[src/rtl/reg_bank32_fill.sv]
// reg_bank32_fill
//   Bank of 32 x 32-bit registers loadable either one word at a time or by a
//   32-word ready/valid burst. Register contents are exported directly on
//   outR0..outR31 to feed a downstream 32:1 select mux.
//
//   Ports
//     clk        : clock, all state updates on the rising edge
//     reset      : synchronous active-high reset
//     wr_en      : single-word write strobe (honoured in IDLE and DONE only)
//     wr_addr    : single-word write index 0..31
//     wr_data    : single-word write data
//     fill_start : request to begin a 32-word burst fill
//     fill_valid : upstream holds a burst word on fill_data
//     fill_data  : burst word
//     fill_ready : block is accepting burst words
//     fill_busy  : burst in progress
//     fill_done  : one-cycle pulse when the burst completes
//     outR0..31  : register contents
//
//   Optional feature (macro REG_BANK32_VALID_EN):
//     inval_all  : clears all per-register valid bits
//     reg_valid  : per-register valid bits, set by any write to that register
module reg_bank32_fill #(
    parameter logic [31:0] RESET_VAL = 32'h0000_0000
) (
    input  logic        clk,
    input  logic        reset,
    input  logic        wr_en,
    input  logic [4:0]  wr_addr,
    input  logic [31:0] wr_data,
    input  logic        fill_start,
    input  logic        fill_valid,
    input  logic [31:0] fill_data,
    output logic        fill_ready,
    output logic        fill_busy,
    output logic        fill_done,
    output logic [31:0] outR0,
    output logic [31:0] outR1,
    output logic [31:0] outR2,
    output logic [31:0] outR3,
    output logic [31:0] outR4,
    output logic [31:0] outR5,
    output logic [31:0] outR6,
    output logic [31:0] outR7,
    output logic [31:0] outR8,
    output logic [31:0] outR9,
    output logic [31:0] outR10,
    output logic [31:0] outR11,
    output logic [31:0] outR12,
    output logic [31:0] outR13,
    output logic [31:0] outR14,
    output logic [31:0] outR15,
    output logic [31:0] outR16,
    output logic [31:0] outR17,
    output logic [31:0] outR18,
    output logic [31:0] outR19,
    output logic [31:0] outR20,
    output logic [31:0] outR21,
    output logic [31:0] outR22,
    output logic [31:0] outR23,
    output logic [31:0] outR24,
    output logic [31:0] outR25,
    output logic [31:0] outR26,
    output logic [31:0] outR27,
    output logic [31:0] outR28,
    output logic [31:0] outR29,
    output logic [31:0] outR30,
    output logic [31:0] outR31
`ifdef REG_BANK32_VALID_EN
    ,
    input  logic        inval_all,
    output logic [31:0] reg_valid
`endif
);

    typedef enum logic [1:0] {
        S_IDLE = 2'd0,
        S_FILL = 2'd1,
        S_DONE = 2'd2
    } state_t;

    state_t      r_state;
    state_t      w_state_nxt;
    logic [4:0]  r_cnt;
    logic        w_cnt_clr;
    logic        w_cnt_inc;
    logic [31:0] r_regs [32];

    // Single merged write port: burst and single-word writes are mutually
    // exclusive by FSM state, so one address/data mux feeds the bank.
    logic        w_we;
    logic [4:0]  w_waddr;
    logic [31:0] w_wdata;

    always_ff @(posedge clk) begin
        if (reset) begin
            r_state <= S_IDLE;
        end else begin
            r_state <= w_state_nxt;
        end
    end

    always_comb begin
        w_state_nxt = r_state;
        fill_ready  = 1'b0;
        fill_busy   = 1'b0;
        fill_done   = 1'b0;
        w_cnt_clr   = 1'b0;
        w_cnt_inc   = 1'b0;
        w_we        = 1'b0;
        w_waddr     = wr_addr;
        w_wdata     = wr_data;
        case (r_state)
            S_IDLE: begin
                w_we = wr_en;
                if (fill_start) begin
                    w_state_nxt = S_FILL;
                    w_cnt_clr   = 1'b1;
                end
            end
            S_FILL: begin
                fill_ready = 1'b1;
                fill_busy  = 1'b1;
                if (fill_valid) begin
                    w_we      = 1'b1;
                    w_waddr   = r_cnt;
                    w_wdata   = fill_data;
                    w_cnt_inc = 1'b1;
                    if (r_cnt == 5'd31) begin
                        w_state_nxt = S_DONE;
                    end
                end
            end
            S_DONE: begin
                fill_done   = 1'b1;
                w_we        = wr_en;
                w_state_nxt = S_IDLE;
            end
            default: begin
                w_state_nxt = S_IDLE;
            end
        endcase
    end

    // The 5-bit counter wraps from 31 to 0 on the final handshake.
    always_ff @(posedge clk) begin
        if (reset || w_cnt_clr) begin
            r_cnt <= '0;
        end else if (w_cnt_inc) begin
            r_cnt <= r_cnt + 5'd1;
        end
    end

    always_ff @(posedge clk) begin
        if (reset) begin
            for (int unsigned i = 0; i < 32; i++) begin
                r_regs[i] <= RESET_VAL;
            end
        end else if (w_we) begin
            r_regs[w_waddr] <= w_wdata;
        end
    end

`ifdef REG_BANK32_VALID_EN
    logic [31:0] r_valid;

    // A write in the same cycle as inval_all survives the invalidate.
    always_ff @(posedge clk) begin
        if (reset) begin
            r_valid <= '0;
        end else begin
            r_valid <= (inval_all ? '0 : r_valid)
                     | (w_we ? (32'h1 << w_waddr) : '0);
        end
    end

    assign reg_valid = r_valid;
`endif

    assign outR0  = r_regs[0];
    assign outR1  = r_regs[1];
    assign outR2  = r_regs[2];
    assign outR3  = r_regs[3];
    assign outR4  = r_regs[4];
    assign outR5  = r_regs[5];
    assign outR6  = r_regs[6];
    assign outR7  = r_regs[7];
    assign outR8  = r_regs[8];
    assign outR9  = r_regs[9];
    assign outR10 = r_regs[10];
    assign outR11 = r_regs[11];
    assign outR12 = r_regs[12];
    assign outR13 = r_regs[13];
    assign outR14 = r_regs[14];
    assign outR15 = r_regs[15];
    assign outR16 = r_regs[16];
    assign outR17 = r_regs[17];
    assign outR18 = r_regs[18];
    assign outR19 = r_regs[19];
    assign outR20 = r_regs[20];
    assign outR21 = r_regs[21];
    assign outR22 = r_regs[22];
    assign outR23 = r_regs[23];
    assign outR24 = r_regs[24];
    assign outR25 = r_regs[25];
    assign outR26 = r_regs[26];
    assign outR27 = r_regs[27];
    assign outR28 = r_regs[28];
    assign outR29 = r_regs[29];
    assign outR30 = r_regs[30];
    assign outR31 = r_regs[31];

endmodule
[config.mk]
export PLATFORM = ihp-sg13g2
export DESIGN_NAME = reg_bank32_fill
export DESIGN_NICKNAME = d
export VERILOG_FILES = /design/src/rtl/reg_bank32_fill.sv
export SDC_FILE = /design/constraint.sdc
export NUM_CORES = 1
export LEC_CHECK = 0
export BUFFER_PORTS_ARGS = -buffer_cell sg13g2_buf_2
export CELL_PAD_IN_SITES_DETAIL_PLACEMENT = 0
export CELL_PAD_IN_SITES_GLOBAL_PLACEMENT = 2
export CORE_MARGIN = 18
export CORE_UTILIZATION = 42
export DETAILED_ROUTE_END_ITERATION = 10
export HOLD_SLACK_MARGIN = 0.1
export PLACE_DENSITY_LB_ADDON = 0.05
export SYNTH_ARGS = -nofsm -noshare
export SYNTH_HDL_FRONTEND = slang
export SYNTH_SLANG_ARGS = --single-unit
[constraint.sdc]
create_clock -name clk -period 3.3 [get_ports clk]
set_input_delay 0.66 -clock clk [delete_from_list [all_inputs] [get_ports clk]]
set_output_delay 0.66 -clock clk [all_outputs]
set_load 0.005 [all_outputs]
==> impl_metrics.ini, run 1 <==
[status]
status = complete, but fails checks
violations = max-fanout violations

[floorplan]
n_tap_cell = 0
num_rows = 129
dieArea_mm2 = 0.278
io_pins = 1101
design.core.area_mm2 = 0.239
die-height_um = 527
die_x_um = 527
initial_utilization = 0.423

[synthesis]
avgSynthCellArea_um2 = 19.3
synth_top_cell_by_area = dfrbpq_1
ys_seq_elements = 1031
ys.flop_type = dfrbpq_1
synth_comb_area_leader = compound AO/OA/AOI/OAI gates
netlist_area_mm2 = 0.101
synth_cells = 5250
synth_xor_area_frac = 0.000717
synth-simple-area-share = 0.118
yosys_warnings = 1
synth_seq_area_share = 0.499
yosys-top-cells-area = dfrbpq_1 (50%), a221oi_1 (13%), a21o_1 (12%), nor2b_1 (8.4%), buf_4 (4.5%)
synth_mux_area_frac = 0.00591
synth_compound_area_frac = 0.262
synth.top_cell.area_share = 0.499
synth.distinct_cells = 35

[timing]
fin_tns_setup_ns = 0
drv_slew = 0
grt_setup_unrepaired = no
skew_ns = 0.0125
fin_crit_ns = 2.81
post-route-period-util = 0.850
clock.fmax_mhz = 356
hold_violations = 0
fanout_violations = 2
slew_headroom = 0.681
worst_slack_ns = 0.494
worst_slew_pin_slew_ns = 0.800
setup_violations = 0

[critical_path]
worstSetupPathType = register to register
cp_top_family = buffers and inverters
worstPathArrival_ns = 3.11
r2r-start = r_state[0]$_SDFFE_PP0P_
cp_num_buf_inv = 5
start_kind = register
cpMaxStageDelayCell = nand3_1
cp_cell_sequence = nor2b_2 > buf_1 > buf_1 > buf_1 > nand3_1 > buf_2 > buf_2 > a221oi_1 > a21o_1
worst_setup_path_end_kind = register
critPathMaxStageDelay_ns = 0.64
setup.worst_path.start = r_state[0]$_SDFFE_PP0P_
worstRegToRegCells = 9
worst-path-max-fanout = 8
critical_path.most_common_cell = buf_1
ff2ff_setup_slack_ns = 0.49
rr_endpoint = r_regs[22][7]$_SDFFCE_PN0P_
critical_path_required_ns = 3.61

[placed_design]
dpl_cell_area_mm2 = 0.116
hpwlAfterDp_mm = 313
port-buffer-count = 1100
pre_cts_ws_ns = 0.378
gp_congestion = 0.604

[detailed_routing]
drtIter0Drc = 4871
drc = 0
wl_mm = 381
post_drt_via_cell_ratio = 6.70
drt-wirelength-per-cell_um = 48.5
antenna_left = 0
dr.pass1.iters = 5
vias = 52600

[job]
max_cap_viol_count = 0

[finish]
area_delta_synth_final_pct = 22.9
layout_commonest_cell = buf_2
regArea_mm2 = 0.0505
fill_cells = 13700
layout_common_cells = buf_2 (1193), buf_1 (1083), dfrbpq_1 (1031), tiehi (1031), a21o_1 (960)
fin_area_mm2 = 0.125
drive_above_1_share = 0.183
multi_input_area_mm2 = 0.0392
layout.nets = 7933

[grt]
antenna_found_initial = 2
grt_pass1_wl_mm = 509
first_global_vias = 52400
grt_use_total = 0.170
globalRouteOverflowTotal = 0
grt_start_max_net_pins = 17

[cts]
cts.path.max_buffers = 4
post-cts-setup-buffers = 0
tritoncts = done
root_buffer = buf_16
post_cts_resized = 0
clock_latency_ns = 0.43
cts_sinks = 1031
cts_buffers = 178
hold_buffers = 0
path_clk_slew_ns = 0.03
htreeDepth = 5

[pwr]
vdd_drop_max_uv = 5520
p_leak_uw = 7.83
p_per_area_mw_per_mm2 = 247

[hold_path]
hold_class = register to register
hold_start = r_regs[4][22]$_SDFFCE_PN0P_
hold-path-endpoint = r_regs[4][22]$_SDFFCE_PN0P_
min_path_cells = 2
==> per-layer routing <==
metal	GRT usage	part of all wire	wire [µm]
Metal5	0.00269	0.0076	2880
Metal4	0.0135	0.059	22600
Metal3	0.307	0.50	190000
Metal2	0.360	0.43	166000
==> logic make-up (layout without fill, tap and decap cells) <==
group | count (synthesis) | after routing
compound gates | 1987 | 1987
xor+xnor | 5 | 5
simple gates | 1280 | 1280
buf+inv | 913 | 2492
flops | 1031 | 1031
other cells | 1 | 1033
mux | 33 | 33
==> cells in the mapped netlist (all sizes together) (4+ instances only) <==
cell	count
o21ai	87
buf	908
nand2	97
nand3b	11
nor3	25
or4	12
a21o	960
dfrbpq	1031
nand4	113
nand2b	7
nor2	9
nor2b	939
nand3	41
and2	4
xnor2	4
a21oi	12
or3	13
and3	4
mux2	33
a221oi	928
inv	5
==> cell type report <==
class | count | share of cell area
Sequential cell | 1031 | 0.406
Multi-Input combinational cell | 3305 | 0.315
Timing Repair Buffer | 2307 | 0.154
Clock buffer | 179 | 0.0652
Tie cell | 1031 | 0.0601
Inverter | 5 | 0.000219
Antenna cell | 2 | 0.0000874
Clock inverter | 1 | 0.0000437
==> flip-flops by register name (all words and copies together), names as in the netlist <==
name	flops
r_regs	1024
r_cnt	5
r_state	2
==> worst max path at each step <==
stage | cells past startpoint | slack [ns] | end
final | 9 | 0.49 | r_regs[22][7]$_SDFFCE_PN0P_
after global routing | 9 | 0.37 | r_regs[22][7]$_SDFFCE_PN0P_
after CTS | 9 | 0.57 | r_regs[22][7]$_SDFFCE_PN0P_
after detailed placement | 10 | 0.38 | r_regs[25][19]$_SDFFCE_PN0P_
after global placement | 10 | 0.43 | r_regs[23][19]$_SDFFCE_PN0P_
after floorplan | 11 | 1.48 | r_regs[18][0]$_SDFFCE_PN0P_
==> power by group <==
| part | switching (µW) | internal (µW) |
|---|---|---|
| Sequential | 57.1 | 17100 |
| Combinational | 1200 | 361 |
| Clock | 4200 | 7900 |
==> through the flow <==
stage	total power, µW	instances	utilization	hold slack, ns
6_report	30800	7861	0.520	0.296
5_1_grt	31300	7860	0.520	0.310
4_1_cts	30700	7859	0.520	0.296
3_5_place_dp	18800	7679	0.486	0.288
3_3_place_gp	18800	7679	0.486	0.286
2_1_floorplan	18100	6280	-	0.282
==> worst register-to-register path, delay by kind of cell, from the launching register on <==
kind | cells | stage delay (ns)
buffers and inverters | 5 | 1.20
AOI/OAI and AO/OA | 2 | 0.35
DFF | 1 | 0.26
and+or+nand+nor | 2 | 0.87
Power figures use the tool's default switching activity.
==> run 2: changes to the inputs <==
--- a/config.mk
+++ b/config.mk
@@ -9,7 +9,7 @@
 export CELL_PAD_IN_SITES_DETAIL_PLACEMENT = 0
 export CELL_PAD_IN_SITES_GLOBAL_PLACEMENT = 2
 export CORE_MARGIN = 18
-export CORE_UTILIZATION = 42
+export CORE_UTILIZATION = 39
 export DETAILED_ROUTE_END_ITERATION = 10
 export HOLD_SLACK_MARGIN = 0.1
 export PLACE_DENSITY_LB_ADDON = 0.05
==> constraint.sdc (replaced) <==
create_clock -name clk -period 3 [get_ports clk]
set_input_delay 0.6 -clock clk [delete_from_list [all_inputs] [get_ports clk]]
set_output_delay 0.6 -clock clk [all_outputs]
set_load 0.005 [all_outputs]
==> run 2 against run 1 <==
Compared with the run above: largest power group unchanged; setup slack improved by 0.14 ns; critical endpoint is now r_regs[28][16]$_SDFFCE_PN0P_; non-clock buffer count rose by 36; via count rose by 0.14%; count of clock-buffer cells in the layout did not move; cell count rose by 0.55%; the flow still finishes with violations (max-fanout violations); sequential cell count did not move; clock skew fell by 0.0024 ns.
==> impl_metrics.ini, run 2 (synthesis gave the netlist of run 1 again) <==
[critical_path]
r2r-start = r_state[0]$_SDFFE_PP0P_
cpMaxStageDelayCell = nand3_1
ff2ff_setup_slack_ns = 0.63
cp_cell_sequence = nor2b_2 > buf_1 > nand3_1 > buf_1 > a221oi_1 > a21o_1
critical_path_required_ns = 3.32
worstRegToRegCells = 6
worstPathArrival_ns = 2.69
critical_path.most_common_cell = buf_1
worstSetupPathType = register to register
worst_setup_path_end_kind = register
start_kind = register
rr_endpoint = r_regs[28][16]$_SDFFCE_PN0P_
critPathMaxStageDelay_ns = 0.68
worst-path-max-fanout = 8

[detailed_routing]
post_drt_via_cell_ratio = 6.67
vias = 52700
drt-wirelength-per-cell_um = 49.2
antenna_left = 0
wl_mm = 389
dr.pass1.iters = 5
drc = 0
drtIter0Drc = 5022

[timing]
post-route-period-util = 0.790
fin_tns_setup_ns = 0
hold_violations = 0
drv_slew = 0
grt_setup_unrepaired = no
fin_crit_ns = 2.37
clock.fmax_mhz = 422
slew_headroom = 0.682
setup_violations = 0
worst_slew_pin_slew_ns = 0.797
skew_ns = 0.0101
fanout_violations = 2

[cts]
cts_buffers = 178
clock_latency_ns = 0.44
htreeDepth = 5
tritoncts = done
root_buffer = buf_16
cts.path.max_buffers = 4
post-cts-setup-buffers = 0
hold_buffers = 0
cts_sinks = 1031
path_clk_slew_ns = 0.03
post_cts_resized = 0

[placed_design]
place_inst = 7715
hpwlAfterDp_mm = 321
gp_congestion = 0.582
port-buffer-count = 1100

[grt]
grt_start_max_net_pins = 17
first_global_vias = 52800
grt_use_total = 0.162
grt_pass1_wl_mm = 514
antenna_found_initial = 3
globalRouteOverflowTotal = 0

[floorplan]
n_tap_cell = 0
die_x_um = 546
num_rows = 134
initial_utilization = 0.393
io_pins = 1101
die-height_um = 546
dieArea_mm2 = 0.298
design.core.area_mm2 = 0.258

[status]
violations = max-fanout violations
status = complete, but fails checks

[job]
max_cap_viol_count = 0

[finish]
multi_input_area_mm2 = 0.0392
reg.largest.list = r_regs (1024), r_cnt (5), r_state (2)
area_delta_synth_final_pct = 23.4
regMostFlops = r_regs
drive_above_1_share = 0.186
largest_register_ffs = 1024
layout_commonest_cell = buf_2
fill_cells = 15200
layout.nets = 7969
layout_common_cells = buf_2 (1214), buf_1 (1085), dfrbpq_1 (1031), tiehi (1031), a21o_1 (960)
final_cells = 7904
regArea_mm2 = 0.0505
fin_util = 0.484

[hold_path]
min_path_cells = 2
hold_class = register to register
hold_start = r_regs[4][19]$_SDFFCE_PN0P_
hold-path-endpoint = r_regs[4][19]$_SDFFCE_PN0P_

[pwr]
p_per_area_mw_per_mm2 = 272
vdd_drop_max_uv = 5420
p_leak_uw = 8.96
-- run 2: routing by layer --
layer | wire (µm) | track usage | vias to the layer above
Metal1 | - | - | 24700
Metal4 | 22000 | 0.0104 | 149
Metal5 | 4080 | 0.00477 | -
Metal3 | 191000 | 0.289 | 2384
Metal2 | 172000 | 0.347 | 25500
-- run 2: layout make-up --
type                       count  area share
sequential                  1031       0.404
multi-input combinational   3305       0.313
timing repair buffer        2343       0.157
clock buffer                 179      0.0650
tie                         1031      0.0599
antenna                        9    0.000392
inverter                       5    0.000218
clock inverter                 1   0.0000436
-- run 2: worst max-delay path: cells and delay by family, from the launching register on --
family | cells | cell delay [ns]
buffers and inverters | 2 | 0.63
AND/OR/NAND/NOR | 2 | 0.88
flip-flops | 1 | 0.26
AO/OA/AOI/OAI | 2 | 0.48
-- run 2: through the flow --
stage	setup slack [ns]	total power, µW	instance area, µm²	hold WS [ns]
global placement	0.252	20700	117000	0.287
floorplan	1.24	19900	109000	0.282
detailed placement	0.261	20700	117000	0.289
global route	0.530	34600	125000	0.285
CTS	0.687	33800	125000	0.273
finish	0.631	33900	125000	0.299
-- run 2: how the worst max path moves through the flow --
stage                             from                           end  cells after the start
6_report       r_state[0]$_SDFFE_PP0P_  r_regs[28][16]$_SDFFCE_PN0P_                      6
5_1_grt        r_state[0]$_SDFFE_PP0P_  r_regs[11][15]$_SDFFCE_PN0P_                      8
4_1_cts        r_state[0]$_SDFFE_PP0P_  r_regs[28][16]$_SDFFCE_PN0P_                      6
3_5_place_dp                fill_valid  r_regs[28][19]$_SDFFCE_PN0P_                      7
3_3_place_gp                fill_valid  r_regs[28][19]$_SDFFCE_PN0P_                      7
2_1_floorplan               fill_valid   r_regs[18][0]$_SDFFCE_PN0P_                     11
-- run 2: power by group --
group | total (µW) | switching, µW | internal [µW]
Sequential | 18800 | 62.6 | 18800
Clock | 13400 | 4660 | 8690
Combinational | 1740 | 1330 | 412
Total | 33900 | 6050 | 27900
==> run 3: changes to the inputs <==
--- a/config.mk
+++ b/config.mk
@@ -5,11 +5,12 @@
 export SDC_FILE = /design/constraint.sdc
 export NUM_CORES = 1
 export LEC_CHECK = 0
+export ABC_AREA = 1
 export BUFFER_PORTS_ARGS = -buffer_cell sg13g2_buf_2
 export CELL_PAD_IN_SITES_DETAIL_PLACEMENT = 0
 export CELL_PAD_IN_SITES_GLOBAL_PLACEMENT = 2
 export CORE_MARGIN = 18
-export CORE_UTILIZATION = 39
+export CORE_UTILIZATION = 38
 export DETAILED_ROUTE_END_ITERATION = 10
 export HOLD_SLACK_MARGIN = 0.1
 export PLACE_DENSITY_LB_ADDON = 0.05
==> constraint.sdc (replaced) <==
create_clock -name clk -period 2.25 [get_ports clk]
set_input_delay 0.45 -clock clk [delete_from_list [all_inputs] [get_ports clk]]
set_output_delay 0.45 -clock clk [all_outputs]
set_load 0.005 [all_outputs]
==> run 3 against run 2 <==
Compared with the run above: first-iteration DRC count is 60% lower; global-route usage is 3.0 points lower; critical endpoint is now r_regs[31][25]$_SDFFCE_PN0P_; the flow still finishes with violations (max-fanout violations); setup slack worse by 0.31 ns.
==> impl_metrics.ini, run 3 <==
[status]
status = complete, but fails checks
violations = max-fanout violations

[hold_path]
hold_class = input pin to register

[timing]
drv_slew = 0
worst_slew_pin_slew_ns = 0.397
hold_violations = 0
worst_slack_ns = 0.324
post-route-period-util = 0.856
grt_setup_unrepaired = no
clock.fmax_mhz = 519
slew_headroom = 0.842
setup_violations = 0
skew_ns = 0.0131
fin_crit_ns = 1.93
fanout_violations = 1

[floorplan]
io_pins = 1101
initial_utilization = 0.381
design.core.area_mm2 = 0.242
die_x_um = 529
n_tap_cell = 0
num_rows = 130
die-height_um = 529
dieArea_mm2 = 0.279

[pwr]
p_per_area_mw_per_mm2 = 392
p_leak_uw = 8.65
vdd_drop_max_uv = 29000

[cts]
cts_buffers = 178
root_buffer = buf_16
cts.path.max_buffers = 4
path_clk_slew_ns = 0.03
hold_buffers = 1
tritoncts = done
htreeDepth = 5
clock_latency_ns = 0.43
post_cts_resized = 0
cts_sinks = 1031
post-cts-setup-buffers = 0

[finish]
drive_above_1_share = 0.366
fin_area_mm2 = 0.114
reg.largest.list = r_regs (1024), r_cnt (5), r_state (2)
regArea_mm2 = 0.0505
layout.nets = 7439
final_cells = 7366
regMostFlops = r_regs
multi_input_area_mm2 = 0.0295
fin_util = 0.472
fill_cells = 14500
layout_common_cells = buf_2 (1271), nand2_2 (1064), nand2_1 (1046)
layout_commonest_cell = buf_2
area_delta_synth_final_pct = 23.8
largest_register_ffs = 1024

[synthesis]
avgSynthCellArea_um2 = 19.4
ys_seq_elements = 1031
synth.top_cell.area_share = 0.548
synth_seq_area_share = 0.548
yosys-top-cells-area = dfrbpq_1 (55%), nand2_2 (13%), nand3_1 (10%), nand2_1 (8.2%), buf_16 (6.0%)
ys.flop_type = dfrbpq_1
yosys_warnings = 1
synth_cells = 4762
netlist_area_mm2 = 0.0922
synth.distinct_cells = 28
synthTopCellsByCount = nand2_2 (1064), nand2_1 (1046), dfrbpq_1 (1031), nand3_1 (1031), buf_8 (129)
yosysMostFrequentCell = nand2_2
synth_top_cell_by_area = dfrbpq_1

[critical_path]
critical_path_required_ns = 2.56
r2r-start = r_state[0]$_SDFFE_PP0P_
worst_setup_path_end_kind = register
rr_endpoint = r_regs[31][25]$_SDFFCE_PN0P_
worst-path-max-fanout = 8
worstSetupPathType = register to register
worstRegToRegCells = 12
ff2ff_setup_slack_ns = 0.32
setup.worst_path.start = r_state[0]$_SDFFE_PP0P_
worstPathArrival_ns = 2.23
start_kind = register
crit_end = r_regs[31][25]$_SDFFCE_PN0P_

[job]
max_cap_viol_count = 0

[grt]
antenna_found_initial = 5
globalRouteOverflowTotal = 0
grt_pass1_wl_mm = 393
grt_use_total = 0.131
grt_start_max_net_pins = 17
first_global_vias = 41000

[placed_design]
gp_congestion = 0.583
place_inst = 7184
port-buffer-count = 1100
hpwlAfterDp_mm = 237
pre_cts_ws_ns = -0.0832
dpl_cell_area_mm2 = 0.106

[detailed_routing]
drt-wirelength-per-cell_um = 39.7
post_drt_via_cell_ratio = 5.25
drc = 0
vias = 38700
wl_mm = 293
drtIter0Drc = 2001
antenna_left = 0
dr.pass1.iters = 5
[run 3: kinds of logic (layout without fill, tap and decap cells)]
family | count (synthesis) | in the layout | synth area share
AOI/OAI and AO/OA | 2 | 2 | 0.000197
muxes | 32 | 32 | 0.00630
other | 1 | 1032 | 0.0000787
buffers and inverters | 522 | 2095 | 0.133
xor gates and xnor gates | 1 | 1 | 0.000157
and+or+nand+nor | 3173 | 3173 | 0.313
DFF | 1031 | 1031 | 0.548
[run 3: per-stage QoR]
step                      setup TNS, ns  hold slack (ns)  total power [µW]
after floorplan                       0            0.278             26400
after global placement           -0.654            0.282             27300
after detailed placement          -1.99            0.283             27300
after CTS                             0            0.159             44800
after global routing                  0            0.157             45700
final                                 0            0.261             44700
[run 3: cell type report]
class                      instances  area share
antenna                            1   0.0000477
clock buffer                     179      0.0711
clock inverter                     1   0.0000477
inverter                          42      0.0103
multi-input combinational       3208       0.258
sequential                      1031       0.443
tie                             1031      0.0656
timing repair buffer            1873       0.152
[run 3: worst max-delay path, cell delays in order (launching register included)]
cell      delay (ns)
dfrbpq_1        0.21
inv_4           0.05
nor2_2          0.23
nand3_1         0.19
nand2_2         0.10
nand2_2         0.08
nor2_2          0.13
buf_8           0.13
nand2_2         0.21
inv_16          0.07
buf_1           0.24
nand2_1         0.11
nand2_2         0.05
[run 3: power by group]
part	switching (µW)	internal, µW
combinational	1430	492
sequential	89.3	25000
clock	6030	11600
total	7550	37100
[run 3: worst min-delay path by stage]
stage | cells past startpoint | from | end | slack [ns]
floorplan | 1 | r_state[1]$_SDFFE_PP0P_ | r_state[1]$_SDFFE_PP0P_ | 0.28
global placement | 2 | r_regs[27][18]$_SDFFCE_PN0P_ | r_regs[27][18]$_SDFFCE_PN0P_ | 0.28
detailed placement | 2 | r_regs[10][4]$_SDFFCE_PN0P_ | r_regs[10][4]$_SDFFCE_PN0P_ | 0.28
CTS | 3 | fill_start | r_state[0]$_SDFFE_PP0P_ | 0.16
global route | 3 | fill_start | r_state[0]$_SDFFE_PP0P_ | 0.16
finish | 3 | fill_start | r_state[0]$_SDFFE_PP0P_ | 0.26
[run 3: routing by layer]
metal / wire, µm / track usage
Metal5: 111 / 0.0000962
Metal4: 4290 / 0.00208
Metal3: 146000 / 0.238
Metal2: 143000 / 0.289
